File: src/rtl/exers_pkg.sv
// exers_pkg: shared types for the integer reservation station.
//   TAG_W          default operand tag width (ROB id)
//   XLEN           datapath width
//   alu_op_e       ALU op codes, shared with the ALU
//   exers_entry_t  one station entry
//   tag_hit()      CDB tag match on a not-ready operand
package exers_pkg;
  localparam int TAG_W = 8;
  localparam int XLEN  = 32;

  typedef enum logic [4:0] {
    ALU_ADD  = 5'd0,
    ALU_SUB  = 5'd1,
    ALU_AND  = 5'd2,
    ALU_OR   = 5'd3,
    ALU_XOR  = 5'd4,
    ALU_SLL  = 5'd5,
    ALU_SRL  = 5'd6,
    ALU_SRA  = 5'd7,
    ALU_SLT  = 5'd8,
    ALU_SLTU = 5'd9,
    ALU_LUI  = 5'd10
  } alu_op_e;

  typedef struct packed {
    logic            valid;
    alu_op_e         op;
    logic [7:0]      robid;
    logic [5:0]      rd;
    logic            op1rdy;
    logic [XLEN-1:0] op1;
    logic            op2rdy;
    logic [XLEN-1:0] op2;
    logic [XLEN-1:0] imm;
  } exers_entry_t;

  // Only the low tagw bits of a waiting operand carry the tag; a ready
  // operand holds data and must never match.
  function automatic logic tag_hit(input logic rdy, input logic [XLEN-1:0] opnd,
                                   input logic [TAG_W-1:0] tag, input int tagw);
    logic [XLEN-1:0] diff;
    diff    = opnd ^ XLEN'(tag);
    tag_hit = 1'b0;
    if (!rdy) begin
      tag_hit = 1'b1;
      for (int b = 0; b < TAG_W; b++)
        if (b < tagw && diff[b]) tag_hit = 1'b0;
    end
  endfunction
endpackage

File: src/rtl/exers_select.sv
// exers_select: pick one requester from a ready vector.
//   i_rdy    ready vector
//   i_age    (EXERS_AGE_SELECT_EN only) i_age[i][j]=1: j is older than i
//   o_grant  one-hot grant
//   o_found  any requester ready
// Default build grants the lowest index; with EXERS_AGE_SELECT_EN it grants
// the ready requester with no older ready requester.
module exers_select #(
  parameter int N = 8
) (
  input  logic [N-1:0]        i_rdy,
`ifdef EXERS_AGE_SELECT_EN
  input  logic [N-1:0][N-1:0] i_age,
`endif
  output logic [N-1:0]        o_grant,
  output logic                o_found
);
`ifdef EXERS_AGE_SELECT_EN
  always_comb begin
    o_grant = '0;
    for (int i = 0; i < N; i++)
      o_grant[i] = i_rdy[i] & ~|(i_age[i] & i_rdy);
  end
`else
  // Isolate lowest set bit.
  assign o_grant = i_rdy & (~i_rdy + N'(1));
`endif
  assign o_found = |i_rdy;
endmodule

File: src/rtl/exers.sv
// exers: integer execution reservation station.
//   clk, rst (sync, active-high)
//   rename_*            dispatch from rename; exers_stall when full
//   wb_valid/tag/value  CDB wakeup snoop
//   exers_issue_*       registered issue slot to the ALU; alu_stall holds it
//   rob_flush           clears all entries and the issue slot
// Option: EXERS_AGE_SELECT_EN selects oldest ready entry instead of lowest index.
module exers
  import exers_pkg::*;
#(
  parameter int DEPTH = 8,
  parameter int TAGW  = 8
) (
  input  logic        clk,
  input  logic        rst,
  input  logic        rename_exers_write,
  input  logic [4:0]  rename_op,
  input  logic [7:0]  rename_robid,
  input  logic [5:0]  rename_rd,
  input  logic        rename_op1ready,
  input  logic [31:0] rename_op1,
  input  logic        rename_op2ready,
  input  logic [31:0] rename_op2,
  input  logic [31:0] rename_imm,
  output logic        exers_stall,
  input  logic        wb_valid,
  input  logic [7:0]  wb_tag,
  input  logic [31:0] wb_value,
  input  logic        alu_stall,
  output logic        exers_issue_valid,
  output logic [4:0]  exers_issue_op,
  output logic [7:0]  exers_issue_robid,
  output logic [5:0]  exers_issue_rd,
  output logic [31:0] exers_issue_op1,
  output logic [31:0] exers_issue_op2,
  output logic [31:0] exers_issue_imm,
  input  logic        rob_flush
);
  exers_entry_t     r_ent [DEPTH];
  exers_entry_t     w_new;
  logic [DEPTH-1:0] w_vld, w_rdy, w_grant, w_alloc_oh;
  logic             w_found, w_alloc, w_load;
  logic [4:0]       w_sel_op;
  logic [7:0]       w_sel_robid;
  logic [5:0]       w_sel_rd;
  logic [31:0]      w_sel_op1, w_sel_op2, w_sel_imm;

  logic             r_iss_valid;
  logic [4:0]       r_iss_op;
  logic [7:0]       r_iss_robid;
  logic [5:0]       r_iss_rd;
  logic [31:0]      r_iss_op1, r_iss_op2, r_iss_imm;

  always_comb begin
    w_vld = '0;
    w_rdy = '0;
    for (int i = 0; i < DEPTH; i++) begin
      w_vld[i] = r_ent[i].valid;
      w_rdy[i] = r_ent[i].valid & r_ent[i].op1rdy & r_ent[i].op2rdy;
    end
  end

  assign exers_stall = &w_vld;
  assign w_alloc     = rename_exers_write & ~exers_stall;
  // Lowest clear bit of the valid vector.
  assign w_alloc_oh  = ~w_vld & (w_vld + DEPTH'(1));
  // Slot accepts when empty or being consumed this cycle.
  assign w_load      = (~r_iss_valid | ~alu_stall) & w_found & ~rob_flush;

`ifdef EXERS_AGE_SELECT_EN
  // r_age[i][j]=1: entry j was resident when i was allocated (j older).
  // Allocating k clears column k so stale order from k's previous life dies.
  logic [DEPTH-1:0][DEPTH-1:0] r_age;

  always_ff @(posedge clk) begin
    if (rst) r_age <= '0;
    else if (w_alloc) begin
      for (int i = 0; i < DEPTH; i++)
        for (int j = 0; j < DEPTH; j++)
          if (w_alloc_oh[i])      r_age[i][j] <= w_vld[j];
          else if (w_alloc_oh[j]) r_age[i][j] <= 1'b0;
    end
  end

  exers_select #(.N(DEPTH)) u_sel (
    .i_rdy(w_rdy), .i_age(r_age), .o_grant(w_grant), .o_found(w_found));
`else
  exers_select #(.N(DEPTH)) u_sel (
    .i_rdy(w_rdy), .o_grant(w_grant), .o_found(w_found));
`endif

  // Incoming entry, with same-cycle CDB bypass on waiting operands.
  always_comb begin
    w_new        = '0;
    w_new.valid  = 1'b1;
    w_new.op     = alu_op_e'(rename_op);
    w_new.robid  = rename_robid;
    w_new.rd     = rename_rd;
    w_new.op1rdy = rename_op1ready;
    w_new.op1    = rename_op1;
    w_new.op2rdy = rename_op2ready;
    w_new.op2    = rename_op2;
    w_new.imm    = rename_imm;
    if (wb_valid && tag_hit(rename_op1ready, rename_op1, wb_tag, TAGW)) begin
      w_new.op1rdy = 1'b1;
      w_new.op1    = wb_value;
    end
    if (wb_valid && tag_hit(rename_op2ready, rename_op2, wb_tag, TAGW)) begin
      w_new.op2rdy = 1'b1;
      w_new.op2    = wb_value;
    end
  end

  always_comb begin
    w_sel_op    = '0;
    w_sel_robid = '0;
    w_sel_rd    = '0;
    w_sel_op1   = '0;
    w_sel_op2   = '0;
    w_sel_imm   = '0;
    for (int i = 0; i < DEPTH; i++)
      if (w_grant[i]) begin
        w_sel_op    = r_ent[i].op;
        w_sel_robid = r_ent[i].robid;
        w_sel_rd    = r_ent[i].rd;
        w_sel_op1   = r_ent[i].op1;
        w_sel_op2   = r_ent[i].op2;
        w_sel_imm   = r_ent[i].imm;
      end
  end

  // Entry state: allocation targets a free entry, issue frees a ready one,
  // so the two never collide on the same index.
  always_ff @(posedge clk) begin
    for (int i = 0; i < DEPTH; i++) begin
      if (rst || rob_flush) r_ent[i].valid <= 1'b0;
      else if (w_alloc && w_alloc_oh[i]) r_ent[i] <= w_new;
      else if (r_ent[i].valid) begin
        if (w_load && w_grant[i]) r_ent[i].valid <= 1'b0;
        if (wb_valid && tag_hit(r_ent[i].op1rdy, r_ent[i].op1, wb_tag, TAGW)) begin
          r_ent[i].op1rdy <= 1'b1;
          r_ent[i].op1    <= wb_value;
        end
        if (wb_valid && tag_hit(r_ent[i].op2rdy, r_ent[i].op2, wb_tag, TAGW)) begin
          r_ent[i].op2rdy <= 1'b1;
          r_ent[i].op2    <= wb_value;
        end
      end
    end
  end

  always_ff @(posedge clk) begin
    if (rst) begin
      r_iss_valid <= 1'b0;
      r_iss_op    <= '0;
      r_iss_robid <= '0;
      r_iss_rd    <= '0;
      r_iss_op1   <= '0;
      r_iss_op2   <= '0;
      r_iss_imm   <= '0;
    end else if (rob_flush) begin
      r_iss_valid <= 1'b0;
    end else if (w_load) begin
      r_iss_valid <= 1'b1;
      r_iss_op    <= w_sel_op;
      r_iss_robid <= w_sel_robid;
      r_iss_rd    <= w_sel_rd;
      r_iss_op1   <= w_sel_op1;
      r_iss_op2   <= w_sel_op2;
      r_iss_imm   <= w_sel_imm;
    end else if (!alu_stall) begin
      r_iss_valid <= 1'b0;
    end
  end

  assign exers_issue_valid = r_iss_valid;
  assign exers_issue_op    = r_iss_op;
  assign exers_issue_robid = r_iss_robid;
  assign exers_issue_rd    = r_iss_rd;
  assign exers_issue_op1   = r_iss_op1;
  assign exers_issue_op2   = r_iss_op2;
  assign exers_issue_imm   = r_iss_imm;
endmodule
File: config.mk
export PLATFORM = asap7
export DESIGN_NAME = exers
export DESIGN_NICKNAME = d
export VERILOG_FILES = /design/src/rtl/exers_pkg.sv /design/src/rtl/exers_select.sv /design/src/rtl/exers.sv
export SDC_FILE = /design/constraint.sdc
export NUM_CORES = 2
export LEC_CHECK = 0
export BUFFER_PORTS_ARGS = -buffer_cell BUFx2_ASAP7_75t_R
export CAP_MARGIN = 10
export CORE_MARGIN = 1.5
export CORE_UTILIZATION = 39
export CORNER = BC
export CTS_BUF_LIST = BUFx4_ASAP7_75t_R
export DETAILED_ROUTE_END_ITERATION = 10
export PLACE_DENSITY = 0.66
export SYNTH_ARGS = -nofsm -noshare
export SYNTH_HDL_FRONTEND = slang
export SYNTH_SLANG_ARGS = --single-unit
File: constraint.sdc
# times in ps, capacitances in fF
create_clock -name clk -period 480 [get_ports clk]
set_input_delay 96 -clock clk [delete_from_list [all_inputs] [get_ports clk]]
set_output_delay 96 -clock clk [all_outputs]
set_load 5 [all_outputs]
==> key figures <==
Detailed routing
  • Remaining antenna violation count: 0
  • Vias: 57000
  • Wire per inst: 3.92 µm
  • Total routed wirelength: 23400 µm
  • Via/cell ratio: 9.55
  • DRT Pass-1 Iters: 6
  • DRC viols: 0
  • Initial DRC Count: 1634

Run status
  • Status: finished with violations
  • Failing checks: slew limit

Cells and area
  • N_diodes: 0
  • Layout Nets: 5607
  • Fillcell total: 8907
  • Share of cells above drive strength 1: 0.312
  • Multi-input gate area: 385 µm²
  • Synthesis-to-finish area growth: 4.23%
  • Register Area: 309 µm²

STA
  • Final Setup Violations: 0
  • Worst hold margin: 17.0 ps
  • RSZ-0062 raised after global routing: no
  • Worst slew margin: -0.152
  • Clk_skew: 7.74 ps
  • Time the worst path needs with I/O delays and setup: 406 ps
  • Measured slew at the worst slew-check pin: 369 ps
  • TNS Setup: 0 ps
  • Max-slew violation count: 60
  • Final Cycle Share: 0.845
  • Hold violation count in the final report: 0
  • Fmax: 2460 MHz

GRT
  • Largest net degree at the start of global routing: 83
  • Grt total ovfl: 0
  • First-pass GRT wire length: 32600 µm
  • Global Route Usage Sum: 0.121
  • Vias in the first global route: 49200

Logic synthesis
  • Synth Warn #: 1
  • Sequential area share after synthesis: 0.405
  • Yosys cell types: 46
  • Top cells by area, synth: DFFHQNx1 41%, AO22x1 7.9%, AO21x1 4.6%, NOR2x1 4.2%, BUFx2 4.1%
  • Synth Cell Area: 763 µm²
  • Seq cells post-synth: 1060
  • Count leader, synth: DFFHQNx1
  • Synthesized instance count: 5390
  • Avg Cell Area, Syn: 0.142 µm²
  • Syn_nets: 5553
  • Share of the synthesized area in the top cell type: 0.405
  • Share of flip-flops with an asynchronous set or reset: 0
  • Ys flop type: DFFHQNx1
  • Synth top cells by count: 1060 x DFFHQNx1, 578 x INVx1, 457 x AO22x1
  • Area leader, netlist: DFFHQNx1

Floorplan
  • Die Area: 0.00223 mm²
  • Die Y: 47.2 µm
  • Initial Util: 0.392
  • Number of core rows: 163
  • I/O pin count: 280
  • Total core area: 0.00194 mm²
  • Die W: 47.2 µm

Clock network
  • TritonCTS clock tree: done
  • Hold_buf cts: 0
  • Clk sinks: 1060
  • Clock Pin Slew Worst Setup and Hold Paths: 15 ps
  • CTS buffer count: 182
  • Clock Tree Buf Depth: 3
  • Postcts setup bufs: 0
  • Root buf cell: BUFx4
  • Clock Latency Late Sink: 101 ps
  • Post-CTS Resized: 0
  • H-tree levels: 4

Pwr
  • P_leak: 0.495 µW
  • Power per cell area: 9210 mW/mm²
  • Worst VDD drop: 2.36 mV

Worst setup path
  • Critical Path Source Type: flip-flop
  • WS Path Type: reg -> out
  • Worst Path Max Fanout: 15
  • WP data required: 384 ps
  • Worst EP arrival: 310 ps
  • Worst Setup End Kind: output port

Min path
  • Min-Delay Path Class: in -> reg

Placement
  • IO buf count: 279
  • Post-DP HPWL: 14600 µm
  • Final RePlAce weighted congestion: 0.619

Run
  • Maximum Capacitance Violations: 0
## layout by cell type (no fill, tap or decap), types with 48 or more instances in the layout
cell / n
AO221x1: 164
AND2x2: 48
BUFx4: 255
BUFx3: 102
OA211x2: 124
OR3x1: 145
OAI22x1: 67
OA22x2: 96
NOR2x1: 363
BUFx2: 278
AOI221x1: 115
OA221x2: 97
AO22x1: 457
OA21x2: 281
DFFHQNx1: 1060
AO21x1: 398
INVx1: 578
AO22x2: 175
XNOR2x2: 93
NAND2x1: 161
AND3x1: 136
## state kept, by name (all words and copies together) (netlist names)
name and flops:
r_ent 944, exers_issue_imm 32, exers_issue_op1 32, exers_issue_op2 32
exers_issue_robid 8, exers_issue_rd 6, exers_issue_op 5, exers_issue_valid 1
## routing by layer
layer | share of wire | routed length (µm) | track usage | up-vias
M7 | 0.00043 | 10 | 0.000347 | -
M4 | 0.15 | 3490 | 0.0470 | 719
M2 | 0.35 | 8120 | 0.275 | 31500
M3 | 0.46 | 10700 | 0.235 | 5094
M6 | 0.0012 | 28 | 0 | 8
M5 | 0.043 | 1000 | 0.0346 | 29
M1 | - | - | - | 19700
## final cells by class
class                      instances  share of cell area
clock buffer                     255              0.0327
clock inverter                    47             0.00361
inverter                         578              0.0318
multi-input combinational       3205               0.485
sequential                      1060               0.389
tap                              408              0.0150
timing repair buffer             417              0.0435
## through the flow
step	utilization	cell area [µm²]	total power (µW)	worst slack [ps]	instances
after detailed placement	0.394	766	4850	82.8	5668
after floorplan	-	763	4660	181	5390
final	0.409	795	7320	74.3	5970
after global routing	0.409	795	7480	57.7	5970
after global placement	0.394	766	4840	82.6	5668
after CTS	0.409	795	7300	64.7	5970
## worst paths after layout
check | from | to | slack (ps) | depth (start not counted)
setup reg to reg | r_ent[0][235]$_SDFFCE_PP0P_ | exers_issue_robid[4]$_SDFFE_PP0P_ | 84 | 6
hold / removal | rename_op[1] | r_ent[1][349]$_DFFE_PP_ | 17 | 2
hold reg to reg | exers_issue_robid[3]$_SDFFE_PP0P_ | exers_issue_robid[3]$_SDFFE_PP0P_ | 43 | 1
setup / recovery | r_ent[0][235]$_SDFFCE_PP0P_ | exers_stall | 74 | 4
## report_power, final
part | internal, µW | leakage [µW] | switching, µW
Sequential | 3670 | 0.154 | 162
Clock | 1280 | 0.0211 | 1290
Combinational | 486 | 0.320 | 432
## critical path, cell delays in order (launching register included)
cell	delay, ps
DFFHQNx1	83
OR3x1	47
OR4x1	38
INVx1	14
BUFx2	22
## kinds of logic (layout without fill, tap and decap cells)
| kind of cell | after synthesis | count (layout) | synth area share |
|---|---|---|---|
| AND/OR/NAND/NOR | 970 | 970 | 0.116 |
| flip-flops | 1060 | 1060 | 0.405 |
| XOR/XNOR | 138 | 138 | 0.0291 |
| AO/OA/AOI/OAI | 2097 | 2097 | 0.359 |
| buffers and inverters | 1125 | 1297 | 0.0907 |
(Power assumes the default switching activity.)
